<file path="config.mk">
export PLATFORM = asap7
export DESIGN_NAME = axi_burst_reader
export DESIGN_NICKNAME = d
export VERILOG_FILES = /design/src/rtl/axi_burst_reader.sv
export SDC_FILE = /design/constraint.sdc
export NUM_CORES = 1
export LEC_CHECK = 0
export ABC_AREA = 1
export BUFFER_PORTS_ARGS = -buffer_cell BUFx2_ASAP7_75t_R
export CAP_MARGIN = 25
export CORE_AREA = 2 2 40 40.2
export CORNER = WC
export DETAILED_ROUTE_END_ITERATION = 7
export DIE_AREA = 0 0 42 42.2
export SETUP_SLACK_MARGIN = 2.0
export SLEW_MARGIN = 40
export SYNTH_ARGS = -nofsm -noshare
export SYNTH_HDL_FRONTEND = slang
export SYNTH_SLANG_ARGS = --single-unit
</file>
<file path="constraint.sdc">
# times in ps, capacitances in fF
create_clock -name clk -period 1890 [get_ports clk]
set_clock_uncertainty 20 [all_clocks]
set_input_delay 283.5 -clock clk [delete_from_list [all_inputs] [get_ports clk]]
set_output_delay 283.5 -clock clk [all_outputs]
set_load 2 [all_outputs]
</file>
<file path="src/rtl/axi_burst_reader.sv">
// AXI4 read engine: splits a byte-length transfer into INCR bursts that
// respect a per-burst beat cap and never cross a 4 KB page, then forwards
// the read data as a zero-latency valid/ready stream.
//
// state  | meaning
// IDLE   | waiting for rmst_req
// ADDR   | presenting one AR request, waiting for arready
// DATA   | receiving the beats of the outstanding burst
// DONE   | one-cycle rmst_done pulse
module axi_burst_reader #(
    parameter int DATA_WIDTH      = 512,
    parameter int ADDR_WIDTH      = 64,
    parameter int MAX_BURST_BEATS = 64
) (
    input  logic                  clk,
    input  logic                  rst_n,
    input  logic                  rmst_req,
    input  logic [ADDR_WIDTH-1:0] addr_offset,
    input  logic [63:0]           xfer_size,
    output logic                  rmst_done,
    output logic                  rd_err,
    output logic [ADDR_WIDTH-1:0] m_axi_araddr,
    output logic [7:0]            m_axi_arlen,
    output logic [2:0]            m_axi_arsize,
    output logic [1:0]            m_axi_arburst,
    output logic                  m_axi_arvalid,
    input  logic                  m_axi_arready,
    input  logic [DATA_WIDTH-1:0] m_axi_rdata,
    input  logic [1:0]            m_axi_rresp,
    input  logic                  m_axi_rlast,
    input  logic                  m_axi_rvalid,
    output logic                  m_axi_rready,
    output logic [DATA_WIDTH-1:0] tdata,
    output logic                  valid,
    input  logic                  ready
);

    localparam logic [1:0] S_IDLE = 2'd0;
    localparam logic [1:0] S_ADDR = 2'd1;
    localparam logic [1:0] S_DATA = 2'd2;
    localparam logic [1:0] S_DONE = 2'd3;

    localparam logic [8:0] MAX_N  = 9'(MAX_BURST_BEATS);
    localparam logic [2:0] ARSIZE = 3'($clog2(DATA_WIDTH / 8));

    logic [1:0]            state_q, state_d;
    logic [ADDR_WIDTH-1:0] addr_q, addr_d;
    logic [57:0]           rem_q, rem_d;
    logic [8:0]            n_q, n_d;
    logic [8:0]            beat_cnt_q, beat_cnt_d;
    logic                  rd_err_q, rd_err_d;

    logic                  in_data;
    logic                  beat_acc;
    logic                  last_beat;
    logic [6:0]            page_beats;
    logic [8:0]            cap;

    // Only the 64 B-aligned part of the start address is meaningful.
    logic                  unused_addr_lsb;
    assign unused_addr_lsb = ^addr_offset[5:0];

    assign in_data   = (state_q == S_DATA);
    assign beat_acc  = in_data & m_axi_rvalid & ready;
    assign last_beat = (beat_cnt_q == 9'd1);

    // Next-state, address/remaining-count and error bookkeeping.
    always_comb begin
        state_d    = state_q;
        addr_d     = addr_q;
        rem_d      = rem_q;
        beat_cnt_d = beat_cnt_q;
        rd_err_d   = rd_err_q;
        case (state_q)
            S_IDLE: begin
                if (rmst_req) begin
                    addr_d   = {addr_offset[ADDR_WIDTH-1:6], 6'b0};
                    rem_d    = xfer_size[63:6] + 58'(|xfer_size[5:0]);
                    rd_err_d = 1'b0;
                    state_d  = (rem_d == 58'd0) ? S_DONE : S_ADDR;
                end
            end
            S_ADDR: begin
                if (m_axi_arready) begin
                    beat_cnt_d = n_q;
                    state_d    = S_DATA;
                end
            end
            S_DATA: begin
                if (beat_acc) begin
                    beat_cnt_d = beat_cnt_q - 9'd1;
                    rem_d      = rem_q - 58'd1;
                    if ((m_axi_rresp != 2'b00) || (m_axi_rlast != last_beat)) begin
                        rd_err_d = 1'b1;
                    end
                    if (last_beat) begin
                        addr_d  = addr_q + (ADDR_WIDTH'(n_q) << 6);
                        state_d = (rem_q == 58'd1) ? S_DONE : S_ADDR;
                    end
                end
            end
            S_DONE:  state_d = S_IDLE;
            default: state_d = S_IDLE;
        endcase
    end

    // Burst length for the next AR: limited by remaining beats, the beat cap
    // and the distance to the next 4 KB page boundary.
    always_comb begin
        page_beats = 7'd64 - {1'b0, addr_d[11:6]};
        cap        = (MAX_N < {2'b00, page_beats}) ? MAX_N : {2'b00, page_beats};
        n_d        = (rem_d < {49'b0, cap}) ? rem_d[8:0] : cap;
    end

    // State and datapath registers; n is captured on every entry to ADDR so
    // the AR fields stay stable while arvalid is held.
    always_ff @(posedge clk) begin
        if (!rst_n) begin
            state_q    <= S_IDLE;
            addr_q     <= '0;
            rem_q      <= '0;
            n_q        <= 9'd1;
            beat_cnt_q <= '0;
            rd_err_q   <= 1'b0;
        end else begin
            state_q    <= state_d;
            addr_q     <= addr_d;
            rem_q      <= rem_d;
            beat_cnt_q <= beat_cnt_d;
            rd_err_q   <= rd_err_d;
            if ((state_d == S_ADDR) && (state_q != S_ADDR)) begin
                n_q <= n_d;
            end
        end
    end

    assign m_axi_araddr  = addr_q;
    assign m_axi_arlen   = 8'(n_q - 9'd1);
    assign m_axi_arsize  = ARSIZE;
    assign m_axi_arburst = 2'b01;
    assign m_axi_arvalid = (state_q == S_ADDR);
    assign m_axi_rready  = in_data & ready;
    assign valid         = in_data & m_axi_rvalid;
    assign tdata         = m_axi_rdata;
    assign rmst_done     = (state_q == S_DONE);
    assign rd_err        = rd_err_q;

endmodule

</file>
* Word level (Yosys, flattened, before mapping)
Cells that the tools add are included.
** Storage, ports and cells
- Input port bits :: 649
- Register bits :: 143
- Bits in read-only memories :: 0
- Logic and storage cells :: 65
- Output and inout port bits :: 594
- Bits in latches :: 0
- RAM bits :: 0
- Memories kept :: 0
** Cells by class
- Order comparisons :: 2
- Divide/modulo/power cells :: 0
- $add $sub $neg :: 6
- Equality and inequality tests :: 13
- Shifts and indexed selects :: 0
- Reductions and logical operators :: 11
- Multipliers :: 0
- Bitwise logic cells :: 3
- Mux-type cells :: 23
** Operators by type and width (count)
- two-way mux 64 bit :: 3
- one-hot mux 64 bit (2 select lines) :: 1
- two-way mux 58 bit :: 2
- one-hot mux 58 bit (2 select lines) :: 1
- adder 64 x 15 -> 64 bit :: 1
- adder 58 x 1 -> 58 bit :: 1
- == test 58 x 1 -> 1 bit, second input constant :: 1
- logical NOT 58 bit :: 1
- < comparator 58 x 7 -> 1 bit :: 1
- subtractor 58 x 1 -> 58 bit, second input constant :: 1
- two-way mux 9 bit :: 3
- one-hot mux 9 bit (2 select lines) :: 1
- two-way mux 2 bit :: 6
- != test 2 x 1 -> 1 bit, second input constant :: 5
- == test 9 x 1 -> 1 bit, second input constant :: 1
- subtractor 9 x 1 -> 9 bit, second input constant :: 1
- one-hot mux 2 bit (4 select lines) :: 1
- AND reduction 4 bit :: 2
- subtractor 8 x 1 -> 8 bit, second input constant :: 1
- < comparator 7 bit, first input constant :: 1
- two-way mux 7 bit :: 1
- subtractor 7 x 6 -> 7 bit, first input constant :: 1
- nonzero test 2 bit :: 3
- OR reduction 6 bit :: 1
- other kinds (11) :: 17

* Depth between registers and ports, before layout
Gate-level depths: netlist of the first run.
- Depth in word-level cells :: 10
- Gate-level depth with buffers :: 21
- Mapped depth without buffers :: 21

* Least setup slack after synthesis of the first run
Ideal clock, no wire load.
- Path kind :: in2reg
- Start :: in rmst_req
- End :: reg n_q[5]
- Stages :: 21
- Setup time :: 30.0 ps
- Buffers on the path :: 2
- Arrival time :: 892.6 ps
- Path slack :: 947.4 ps
- Data required time :: 1840.0 ps
- Cells stage by stage :: BUFx4f -> INVx2 -> NOR2x2 -> INVx4 -> NAND2x2 -> NAND2x2 -> BUFx6f -> AOI21x1 -> INVx1 -> AOI21x1 -> NAND2x1 -> NOR3x1 -> OAI21x1 -> NOR2x1 -> AND2x2 -> NAND2x2 -> NOR2x1 -> NAND3x2 -> INVx2 -> OA21x2 -> AOI21x1
** On the way
- Word-level cells in the longest chain between the ends :: 7
- Elaborated cells between the ends (all ways) :: 13
- Classes of those cells :: add/sub: 1; order compare: 2; eq/ne: 1; mux: 8; reduce/logical: 1
** Ends and longest elaborated chain
- start, declared :: line 17 : input logic rmst_req,
- two-way mux 64 bit :: line 76 : if (rmst_req) begin
- one-hot mux 64 bit (2 select lines) :: line 74 : case (state_q)
- subtractor 7 x 6 -> 7 bit :: line 110 : page_beats = 7'd64 - {1'b0, addr_d[11:6]};
- < comparator 7 bit :: line 111 : cap = (MAX_N < {2'b00, page_beats}) ? MAX_N : {2'b00, page_beats};
- two-way mux 7 bit :: line 111
- < comparator 58 x 7 -> 1 bit :: line 112 : n_d = (rem_d < {49'b0, cap}) ? rem_d[8:0] : cap;
- two-way mux 9 bit :: line 112
- end signal, assigned :: line 132 : n_q <= n_d;
- end, declared :: line 49 : logic [8:0] n_q, n_d;
Parallel ways exist; a longest one is shown, timed or not. The select of a mux whose other input is x is not followed.
A chain may end at the register's enable or synchronous reset.

* Worst setup path in the final report of the first run
Same ends and word-level chain as after synthesis.

==> out/qor.log, run 1 <==
[power] VDD IR max 535 µV
[cts] Resized Gates After CTS 0
[detailed_routing] DR vias/cell 7.56
[detailed_routing] post-route ant nets 0
[critical_path] required time reported for the critical path endpoint 1956 ps
[cts] Clk Latency, worst-skew pair 125 ps
[cts] number of H-tree branching levels 4
[cts] Root Buffer BUFx8_ASAP7_75t_R
[run] number of maximum-capacitance constraint violations 0
[critical_path] depth of the worst register-to-register path 19
[synthesis] cell area after synthesis 250 µm²
[critical_path] element type at the critical path start input pin
[grt] GRT Util Overall 0.0527
[detailed_routing] wire length per cell 3.23 µm
[placement] post-detail-place hpwl 6850 µm
[detailed_routing] detailed-route wire length 8140 µm
[floorplanning] Ports 1,243
[placement] cell total after placement 2,480
[grt] global route total overflow 0
[final_layout] Cell Count, Final, Fillers Out 2,518
[grt] via count of the first global-routing pass 16,900
[critical_path] Critical Path AT 1168 ps
[grt] largest net degree at the start of global routing 61
[cts] CTS Buf Count 17
[synthesis] synthesized area per cell 0.101 µm²
[placement] worst slack after detailed placement 653 ps
[timing] fin crit share 0.583
[timing] Hold WS 70.1 ps
[timing] Final Hold Viols 0
[timing] Max Freq 907 MHz
[synthesis] cell with the most instances after synthesis BUFx2_ASAP7_75t_R
[placement] Placed Area 237 µm²
[power] Leakage Power 2810 nW
[critical_path] cell type with the highest occurrence count on the critical path NAND2x2_ASAP7_75t_R
[cts] register clock-pin slew on the reported worst setup and hold paths 20 ps
[detailed_routing] routed length on M2 2830 µm
[critical_path] critical register-to-register path endpoint n_q[5]
[synthesis] largest cells by area after synthesis BUFx2_ASAP7_75t_R (17%), DFFHQNx1_ASAP7_75t_R (16%), NAND2x1_ASAP7_75t_R (9.8%)
[timing] unrepaired setup endpoints after global routing false
[critical_path] chain of cells forming the critical path BUFx2, INVx2, NOR2x2, INVx4, NAND2x2, NAND2x2, AOI21x1, INVx1, NOR2x2, NAND2x1, NOR3x1, OAI21x1, NOR2x1, AND2x2, NAND2x2, NOR2x1, NAND3x2, INVx2, OA21x2, AOI21x1
[timing] TNS Setup 0 ps
[critical_path] critical path endpoint category register
[final_layout] fraction of layout cells with a size suffix above 1 0.273
[grt] global-route wire length before repair 11,200 µm
[placement] number of input and output port buffers inserted 201
[synthesis] cell count after synthesis 2,478
[final_layout] diode insertion count for antenna repair 0
[timing] Period minus WS final 1102 ps
[floorplanning] initial core utilization 0.175
[critical_path] Max FO, Critical Path 19
[critical_path] Slowest-stage cell, CP NAND2x2_ASAP7_75t_R
[cts] Post-CTS Hold Fix Bufs 0
[critical_path] FF-to-FF Start state_q[0]
[synthesis] register bit total from synthesis 135
[floorplanning] die outline area 0.00177 mm²
[detailed_routing] initial detailed-routing violation count 281
[cts] CTS tree built
[run_status] outcome complete, no violations
[timing] Least-Margin Pin Slew 174 ps
[floorplanning] y dimension of the die 42.2 µm
[synthesis] top cell type by total area after synthesis BUFx2_ASAP7_75t_R
[floorplanning] floorplan row count 140
[detailed_routing] top routing layer in use M7
[timing] number of endpoints failing setup at the final stage 0
[critical_path] R2R Setup Slk 883 ps
[placement] placer's final routability congestion estimate 0.580
[critical_path] Slowest Stage Delay on Critical Path 87 ps
[timing] worst slew margin relative to its limit 0.455
[cts] Max Root-Sink Buffers 2
[cts] sink count of the clock tree 135
[synthesis] fraction of the yosys area taken by sequential cells 0.157
[critical_path] WS Path Type input pin to register
[detailed_routing] Detail Route M4 WL 1050 µm
[synthesis] Unique masters post-synth 47
[final_layout] final instance area 246 µm²
[power] total power divided by cell area 1230 mW/mm²
[floorplanning] horizontal extent of the die 42 µm
[timing] max-slew violation count 0
[floorplanning] total core area 0.00143 mm²
[detailed_routing] M3 WL post-DR 3390 µm
[synthesis] Syn. warnings 1
[synthesis] top_reg_cell synth DFFHQNx1_ASAP7_75t_R
[hold_path] Worst Min Path Start m_axi_araddr[23]
[hold_path] class of the tightest hold or removal check register to register
[timing] fin worst setup slack 788 ps
[cts] count of buffers added by post-CTS timing repair for setup 0
[hold_path] worst hold path depth 1
[detailed_routing] routed via count 19,000
[final_layout] net count of the finished layout 2,804
[final_layout] area growth from synthesis to layout -1.62%
[hold_path] capture endpoint of the worst hold path m_axi_araddr[23]
[synthesis] share of flip-flops with an asynchronous set or reset 0
[synthesis] area share of the largest cell type after synthesis 0.167
[synthesis] most frequent cells after synthesis BUFx2_ASAP7_75t_R (575), NAND2x1_ASAP7_75t_R (281), INVx1_ASAP7_75t_R (265)
[detailed_routing] DRC 0
[detailed_routing] TritonRoute pass-1 iters 7
per-layer routing:
layer  up-vias  global-route usage
M1        6767                   -
M2        9804               0.108
M3        1232              0.0927
M4         903              0.0269
M5         296              0.0236
M6          30              0.0127
M7           -             0.00365
cells in the final DEF, fill, tap and decap left out, types with 10 or more instances in the layout:
cell	netlist	routed
XOR2x2_ASAP7_75t_R	43	43
OA21x2_ASAP7_75t_R	55	55
AND2x2_ASAP7_75t_R	138	138
DFFHQNx1_ASAP7_75t_R	135	135
BUFx16f_ASAP7_75t_R	0	21
OA211x2_ASAP7_75t_R	13	13
AOI21x1_ASAP7_75t_R	134	134
INVx1_ASAP7_75t_R	265	263
XNOR2x2_ASAP7_75t_R	20	20
AND3x1_ASAP7_75t_R	85	85
NAND2x1_ASAP7_75t_R	281	281
OAI21x1_ASAP7_75t_R	96	96
NAND2x2_ASAP7_75t_R	17	17
NOR3x1_ASAP7_75t_R	36	36
NAND3x1_ASAP7_75t_R	63	63
AO32x1_ASAP7_75t_R	11	11
BUFx6f_ASAP7_75t_R	1	10
NOR2x2_ASAP7_75t_R	13	13
NOR2x1_ASAP7_75t_R	251	251
BUFx2_ASAP7_75t_R	575	207
AO21x1_ASAP7_75t_R	80	80
AND4x1_ASAP7_75t_R	37	37
OR3x1_ASAP7_75t_R	45	45
OR4x1_ASAP7_75t_R	14	14
report_power, final:
part,switching (mW),internal [mW]
Combinational,0.0697,0.0450
Sequential,0.00788,0.0762
Clock,0.0358,0.0663
Total,0.113,0.187
worst max-delay path: cells and delay by family:
kind,cells,cell delay (ps)
compound gates,4,136
simple gates,11,487
buf+inv,5,230
sequential cells by signal, summed over array words and instances, names as in the netlist:
register      flops
n_q               7
rd_err            1
state_q           2
rem_q            58
m_axi_araddr     58
beat_cnt_q        9
cell type report:
| class | instances | area, µm² |
|---|---|---|
| tap | 351 | 10.2 |
| sequential | 135 | 39.4 |
| clock buffer | 25 | 7.19 |
| inverter | 275 | 12.3 |
| tie | 11 | 0.481 |
| clock inverter | 7 | 1.20 |
| multi-input combinational | 1482 | 156 |
| timing repair buffer | 232 | 19.7 |
| fill | 5963 | 1190 |
cells by family (layout without fill, tap and decap cells):
kind of cell    Yosys count  in the layout  share of synthesized area
other cells               2             11                   0.000349
buf+inv                 859            539                      0.220
compound gates          413            413                      0.185
fa+ha+maj                 2              2                    0.00134
xor+xnor                 65             65                     0.0418
flops                   135            135                      0.157
simple gates           1002           1002                      0.394
how the worst max path moves through the flow:
stage                   from      to
floorplan           rmst_req  n_q[5]
global placement    rmst_req  n_q[5]
detailed placement  rmst_req  n_q[5]
CTS                 rmst_req  n_q[5]
global route        rmst_req  n_q[5]
finish              rmst_req  n_q[5]
per-stage QoR:
| step | total power [mW] | util |
|---|---|---|
| floorplan | 0.199 | - |
| global placement | 0.200 | 0.163 |
| detailed placement | 0.202 | 0.165 |
| CTS | 0.304 | 0.171 |
| global route | 0.314 | 0.172 |
| finish | 0.304 | 0.172 |
No activity file was read; power rests on OpenSTA's default activity.
==> inputs of run 2 (changes only) <==
Clock period 1890 ps to 1130 ps, I/O delays scaled along.
==> run 2 against run 1 <==
  * Clock power is 59% higher
  * Highest routed layer unchanged
  * Critical path depth down 1
  * Global-route usage about the same
  * Setup slack got worse by 620 ps
  * Critical path type is now register to register
==> out/qor.log, run 2 (same netlist as run 1, synthesis figures left out) <==
[run] number of maximum-capacitance constraint violations 0 [unchanged]
[power] Psw 195 µW [+72%]
[hold_path] class of the tightest hold or removal check input pin to register
[power] proportion of power drawn by combinational gates 0.388 [+0.003]
[cts] sink count of the clock tree 135 [unchanged]
[timing] fin crit share 0.851
[power] power after layout 495 µW [+63%]
[placement] worst slack after detailed placement 115 ps [-538 ps]
[timing] number of endpoints failing setup at the final stage 0 [unchanged]
[cts] Clk Latency, worst-skew pair 131 ps [+6 ps]
[final_layout] leading cell types in the layout, fill and taps excluded NAND2x1_ASAP7_75t_R (281), INVx1_ASAP7_75t_R (263), NOR2x1_ASAP7_75t_R (251), BUFx2_ASAP7_75t_R (210), AND2x2_ASAP7_75t_R (138)
[critical_path] Max FO, Critical Path 19 [unchanged]
[timing] worst slew margin relative to its limit 0.428 [-0.0266]
[final_layout] net count of the finished layout 2,804 [unchanged]
[critical_path] element type at the critical path start register
[floorplanning] die outline area 0.00177 mm² [unchanged]
[power] Reg power frac 0.284 [+0.006]
[grt] global-route wire length before repair 11,100 µm [-0.66%]
[floorplanning] Ports 1,243 [unchanged]
[cts] CTS Buf Count 17 [unchanged]
[cts] Max Root-Sink Buffers 2 [unchanged]
[floorplanning] y dimension of the die 42.2 µm [unchanged]
[detailed_routing] TritonRoute pass-1 iters 5 [-2]
[detailed_routing] detailed-route wire length 8070 µm [-0.84%]
[cts] CTS tree built
[grt] largest net degree at the start of global routing 47 [-23%]
[final_layout] final instance area 246 µm² [-0.27%]
[timing] max-slew violation count 0 [unchanged]
[cts] count of buffers added by post-CTS timing repair for setup 0 [unchanged]
[power] Leakage Power 2770 nW [-1.4%]
[power] Cell Int Power 298 µW [+59%]
[critical_path] required time reported for the critical path endpoint 1204 ps [-752 ps]
[critical_path] Critical Path AT 1036 ps [-132 ps]
[detailed_routing] post-route ant nets 0 [unchanged]
[floorplanning] horizontal extent of the die 42 µm [unchanged]
[cts] number of H-tree branching levels 4 [unchanged]
[final_layout] area growth from synthesis to layout -1.89%
[cts] Post-CTS Hold Fix Bufs 0 [unchanged]
[final_layout] most common cell after layout, fill and taps aside NAND2x1_ASAP7_75t_R
[floorplanning] initial core utilization 0.175 [unchanged]
[timing] unrepaired setup endpoints after global routing false
[timing] Least-Margin Pin Slew 183 ps [+8.51 ps]
[timing] fin worst setup slack 168 ps [-620 ps]
[power] Switching Share 0.393 [+0.0199]
[timing] Final Hold Viols 0 [unchanged]
[timing] Period minus WS final 962 ps
[floorplanning] total core area 0.00143 mm² [unchanged]
[timing] Max Freq 1040 MHz
[power] total power divided by cell area 2020 mW/mm² [+63%]
[placement] number of input and output port buffers inserted 201 [unchanged]
[detailed_routing] DRC 0 [unchanged]
[detailed_routing] DR vias/cell 7.61 [+0.69%]
[detailed_routing] wire length per cell 3.20 µm [-0.84%]
[detailed_routing] routed via count 19,200 [+0.69%]
[final_layout] diode insertion count for antenna repair 0 [unchanged]
[cts] register clock-pin slew on the reported worst setup and hold paths 21 ps [about the same]
[floorplanning] floorplan row count 140 [unchanged]
[detailed_routing] initial detailed-routing violation count 331 [+18%]
[final_layout] fraction of layout cells with a size suffix above 1 0.273 [unchanged]
[critical_path] critical path endpoint category register
[placement] Placed Area 236 µm² [-0.43%]
[placement] placer's final routability congestion estimate 0.579 [-0.29%]
[critical_path] WS Path Type register to register
[placement] post-detail-place hpwl 6790 µm [-0.79%]
[grt] GRT Util Overall 0.0524 [-0.000344]
[grt] via count of the first global-routing pass 16,800 [-0.84%]
[power] VDD IR max 861 µV [+61%]
[cts] Resized Gates After CTS 0 [unchanged]
[grt] global route total overflow 0 [unchanged]
[final_layout] post-route core utilization 0.171 [-0.000458]
[power] proportion of power drawn by the clock network 0.327 [-0.010]
[run_status] outcome complete, no violations
[timing] TNS Setup 0 ps [unchanged]
[cts] Root Buffer BUFx8_ASAP7_75t_R
-- run 2: cell types whose count changed in the layout (fill, tap and decap cells not counted) --
cell / change
BUFx10_ASAP7_75t_R: -4
CKINVDCx8_ASAP7_75t_R: +4
BUFx16f_ASAP7_75t_R: -3
BUFx2_ASAP7_75t_R: +3
BUFx4f_ASAP7_75t_R: +2
BUFx6f_ASAP7_75t_R: -2
BUFx12_ASAP7_75t_R: +1
BUFx12f_ASAP7_75t_R: -1
BUFx24_ASAP7_75t_R: -1
BUFx3_ASAP7_75t_R: -1
BUFx5_ASAP7_75t_R: +1
INVx6_ASAP7_75t_R: +1
-- run 2: worst paths after layout --
path	from	end	slack [ps]	cells after the start
worst max-delay path	state_q[1]	n_q[5]	168	19
worst min-delay path	addr_offset[58]	m_axi_araddr[58]	55	3
worst max register to register	state_q[1]	n_q[5]	168	19
worst min register to register	m_axi_araddr[23]	m_axi_araddr[23]	71	1
-- run 2: final cells by class --
type | count | area (µm²)
Tap cell | 351 | 10.2
Clock inverter | 12 | 2.60
Timing Repair Buffer | 232 | 18.8
Inverter | 275 | 12.3
Fill cell | 5920 | 1190
Multi-Input combinational cell | 1482 | 156
Clock buffer | 20 | 5.98
Sequential cell | 135 | 39.4
Tie cell | 11 | 0.481
-- run 2: critical path: stages (launching register included) --
cell                  delay [ps]
DFFHQNx1_ASAP7_75t_R         121
INVx3_ASAP7_75t_R             35
NAND2x2_ASAP7_75t_R           84
NOR3x2_ASAP7_75t_R            65
BUFx6f_ASAP7_75t_R            48
NAND3x2_ASAP7_75t_R           58
AO21x1_ASAP7_75t_R            43
INVx1_ASAP7_75t_R             15
AOI21x1_ASAP7_75t_R           61
NAND2x1_ASAP7_75t_R           39
NOR3x1_ASAP7_75t_R            39
OAI21x1_ASAP7_75t_R           42
NOR2x1_ASAP7_75t_R            50
NAND2x1_ASAP7_75t_R           26
NOR2x1_ASAP7_75t_R            25
NOR2x2_ASAP7_75t_R            29
NAND3x2_ASAP7_75t_R           48
INVx2_ASAP7_75t_R             20
OA21x2_ASAP7_75t_R            39
AOI21x1_ASAP7_75t_R           16
-- run 2: power by group through the flow --
stage / clock [mW] / combinational, mW / sequential, mW
final: 0.162 / 0.192 / 0.141
after global routing: 0.169 / 0.202 / 0.142
after CTS: 0.164 / 0.192 / 0.141
after detailed placement: 0 / 0.191 / 0.144
after global placement: 0 / 0.189 / 0.144
after floorplan: 0 / 0.189 / 0.142
-- run 2: routing by layer --
metal / routed length, µm / global-route usage
M7: 65 / 0.00365
M6: 180 / 0.0128
M5: 633 / 0.0248
M4: 1070 / 0.0264
M3: 3310 / 0.0905
M2: 2810 / 0.108
-- run 2: through the flow --
| stage | hold WS, ps | std cells |
|---|---|---|
| 2_1_floorplan | 66.1 | 2487 |
| 3_3_place_gp | 69.5 | 2471 |
| 3_5_place_dp | 69.2 | 2479 |
| 4_1_cts | 47.3 | 2511 |
| 5_1_grt | 47.8 | 2518 |
| 6_report | 54.9 | 2518 |
==> inputs of run 3 (changes only) <==
==> constraint.sdc (replaced) <==
# times in ps, capacitances in fF
create_clock -name clk -period 1130 [get_ports clk]
set_clock_uncertainty 20 [all_clocks]
set_input_delay 113 -clock clk [delete_from_list [all_inputs] [get_ports clk]]
set_output_delay 113 -clock clk [all_outputs]
set_load 2 [all_outputs]
==> run 3 against run 2 <==
  * Combinational power is essentially flat
  * Register-to-register slack got worse by 61 ps
  * Hold slack got worse by 42 ps
  * Clock-buffer cell count increased by 2
  * Non-clock buffer count rose by 4
  * Clock power is essentially flat
  * Flip-flop and latch count did not move
  * Design area is 0.49% lower
  * Total power grew 0.10%
==> out/qor.log, run 3 (same netlist as run 1, synthesis figures left out) <==
[run_status] outcome complete, no violations
[final_layout] diode insertion count for antenna repair 0 [unchanged]
[cts] number of H-tree branching levels 4 [unchanged]
[timing] Final Hold Viols 0 [unchanged]
[power] total power divided by cell area 2030 mW/mm² [+0.59%]
[floorplanning] Ports 1,243 [unchanged]
[power] VDD IR max 869 µV [+0.93%]
[timing] max-slew violation count 0 [unchanged]
[final_layout] net count of the finished layout 2,808 [+0.14%]
[cts] Clk Latency, worst-skew pair 124 ps [-7 ps]
[grt] via count of the first global-routing pass 16,800 [-0.071%]
[critical_path] WS Path Type register to register
[timing] unrepaired setup endpoints after global routing false
[timing] Period minus WS final 1023 ps [+61.2 ps]
[critical_path] Slowest Stage Delay on Critical Path 124 ps [+3 ps]
[cts] CTS Buf Count 17 [unchanged]
[cts] sink count of the clock tree 135 [unchanged]
[critical_path] Slowest-stage cell, CP DFFHQNx1_ASAP7_75t_R
[floorplanning] y dimension of the die 42.2 µm [unchanged]
[critical_path] critical path endpoint category register
[final_layout] number of filler instances in the final layout 5,932 [+0.20%]
[detailed_routing] initial detailed-routing violation count 235 [-29%]
[cts] count of buffers added by post-CTS timing repair for setup 0 [unchanged]
[detailed_routing] DRC 0 [unchanged]
[placement] placer's final routability congestion estimate 0.588 [+1.6%]
[critical_path] Critical Path AT 1099 ps [+63 ps]
[final_layout] fraction of layout cells with a size suffix above 1 0.274 [+0.00100]
[detailed_routing] post-route ant nets 0 [unchanged]
[critical_path] Max FO, Critical Path 21 [+2]
[critical_path] element type at the critical path start register
[detailed_routing] detailed-route wire length 8160 µm [+1.2%]
[placement] Placed Area 235 µm² [-0.31%]
[final_layout] area growth from synthesis to layout -2.36%
[grt] largest net degree at the start of global routing 47 [unchanged]
[critical_path] chain of cells forming the critical path NAND2x2, NOR2x2, INVx4, NAND2x2, NAND2x2, AOI21x1, INVx1, NOR2x2, NAND2x1, NOR3x1, OAI21x1, NOR2x1, NAND2x1, NOR2x1, NOR2x2, NAND3x2, NOR2x1, OAI21x1, NAND3x1
[detailed_routing] DR vias/cell 7.56 [-0.65%]
[cts] register clock-pin slew on the reported worst setup and hold paths 20 ps [about the same]
[timing] Least-Margin Pin Slew 202 ps [+18.8 ps]
[cts] CTS tree built
[timing] number of endpoints failing setup at the final stage 0 [unchanged]
[placement] number of input and output port buffers inserted 201 [unchanged]
[detailed_routing] wire length per cell 3.24 µm [+1.0%]
[hold_path] class of the tightest hold or removal check input pin to register
[timing] TNS Setup 0 ps [unchanged]
[detailed_routing] TritonRoute pass-1 iters 3 [-2]
[timing] Max Freq 977 MHz [-6.0%]
[placement] post-detail-place hpwl 6830 µm [+0.61%]
[critical_path] required time reported for the critical path endpoint 1205 ps [about the same]
[run] number of maximum-capacitance constraint violations 0 [unchanged]
[grt] GRT Util Overall 0.0530 [+0.000641]
[final_layout] leading cell types in the layout, fill and taps excluded NAND2x1_ASAP7_75t_R (281), INVx1_ASAP7_75t_R (263), NOR2x1_ASAP7_75t_R (251), BUFx2_ASAP7_75t_R (220), AND2x2_ASAP7_75t_R (138)
[final_layout] final instance area 244 µm² [-0.49%]
[floorplanning] initial core utilization 0.175 [unchanged]
[timing] fin crit share 0.906 [+0.0542]
[final_layout] most common cell after layout, fill and taps aside NAND2x1_ASAP7_75t_R
[power] power after layout 496 µW [+0.10%]
[power] Leakage Power 2740 nW [-0.86%]
[cts] Root Buffer BUFx8_ASAP7_75t_R
[final_layout] post-route core utilization 0.171 [-0.000835]
[floorplanning] die outline area 0.00177 mm² [unchanged]
[grt] global route total overflow 0 [unchanged]
[grt] global-route wire length before repair 11,200 µm [+1.0%]
[cts] Max Root-Sink Buffers 2 [unchanged]
[floorplanning] horizontal extent of the die 42 µm [unchanged]
[floorplanning] total core area 0.00143 mm² [unchanged]
[floorplanning] floorplan row count 140 [unchanged]
[timing] worst slew margin relative to its limit 0.370 [-0.0586]
[detailed_routing] routed via count 19,100 [-0.53%]
## run 3: final timing paths
kind | cells past startpoint | end | slack, ps | start
hold reg to reg | 1 | m_axi_araddr[23] | 71 | m_axi_araddr[23]
setup / recovery | 19 | n_q[0] | 107 | state_q[0]
hold / removal | 3 | m_axi_araddr[48] | 13 | addr_offset[48]
setup reg to reg | 19 | n_q[0] | 107 | state_q[0]
## run 3: metal layers
layer / vias to the layer above / GRT usage / wire length, µm
M3: 1229 / 0.0945 / 3470
M4: 910 / 0.0260 / 1010
M1: 6773 / - / -
M7: - / 0.00365 / 66
M2: 9823 / 0.108 / 2830
M6: 28 / 0.0126 / 178
M5: 298 / 0.0242 / 611
## run 3: worst max-delay path, delay by kind of cell (launching register included)
kind | cells | cell delay, ps
buffers and inverters | 2 | 106
and+or+nand+nor | 14 | 633
AOI/OAI and AO/OA | 3 | 97
DFF | 1 | 124
## run 3: where the power goes
group          internal [mW]  leakage (nW)  switching (mW)  total [mW]
Clock                  0.101           158          0.0618       0.163
Combinational         0.0733          2220           0.116       0.192
Sequential             0.127           366          0.0133       0.141
## run 3: area by class of cell
cell class / count / area (µm²) / area share
tap: 351 / 10.2 / 0.0419
clock inverter: 9 / 1.12 / 0.00459
clock buffer: 22 / 6.47 / 0.0265
timing repair buffer: 236 / 18.6 / 0.0762
inverter: 275 / 12.3 / 0.0503
sequential: 135 / 39.4 / 0.161
multi-input combinational: 1482 / 156 / 0.638
tie: 11 / 0.481 / 0.00197
## run 3: stage by stage
| step | setup slack [ps] | cells | hold WS [ps] |
|---|---|---|---|
| floorplan | 323 | 2487 | 66.1 |
| global placement | 113 | 2467 | 69.3 |
| detailed placement | 108 | 2471 | 68.2 |
| CTS | 106 | 2517 | 0.0982 |
| global route | 63.5 | 2521 | 4.27 |
| finish | 107 | 2521 | 12.9 |
## run 3: repair_timing
item	4_1_cts	5_1_grt
gates resized for setup	0	0
endpoints found under the hold margin	15	0
hold buffers	15	0
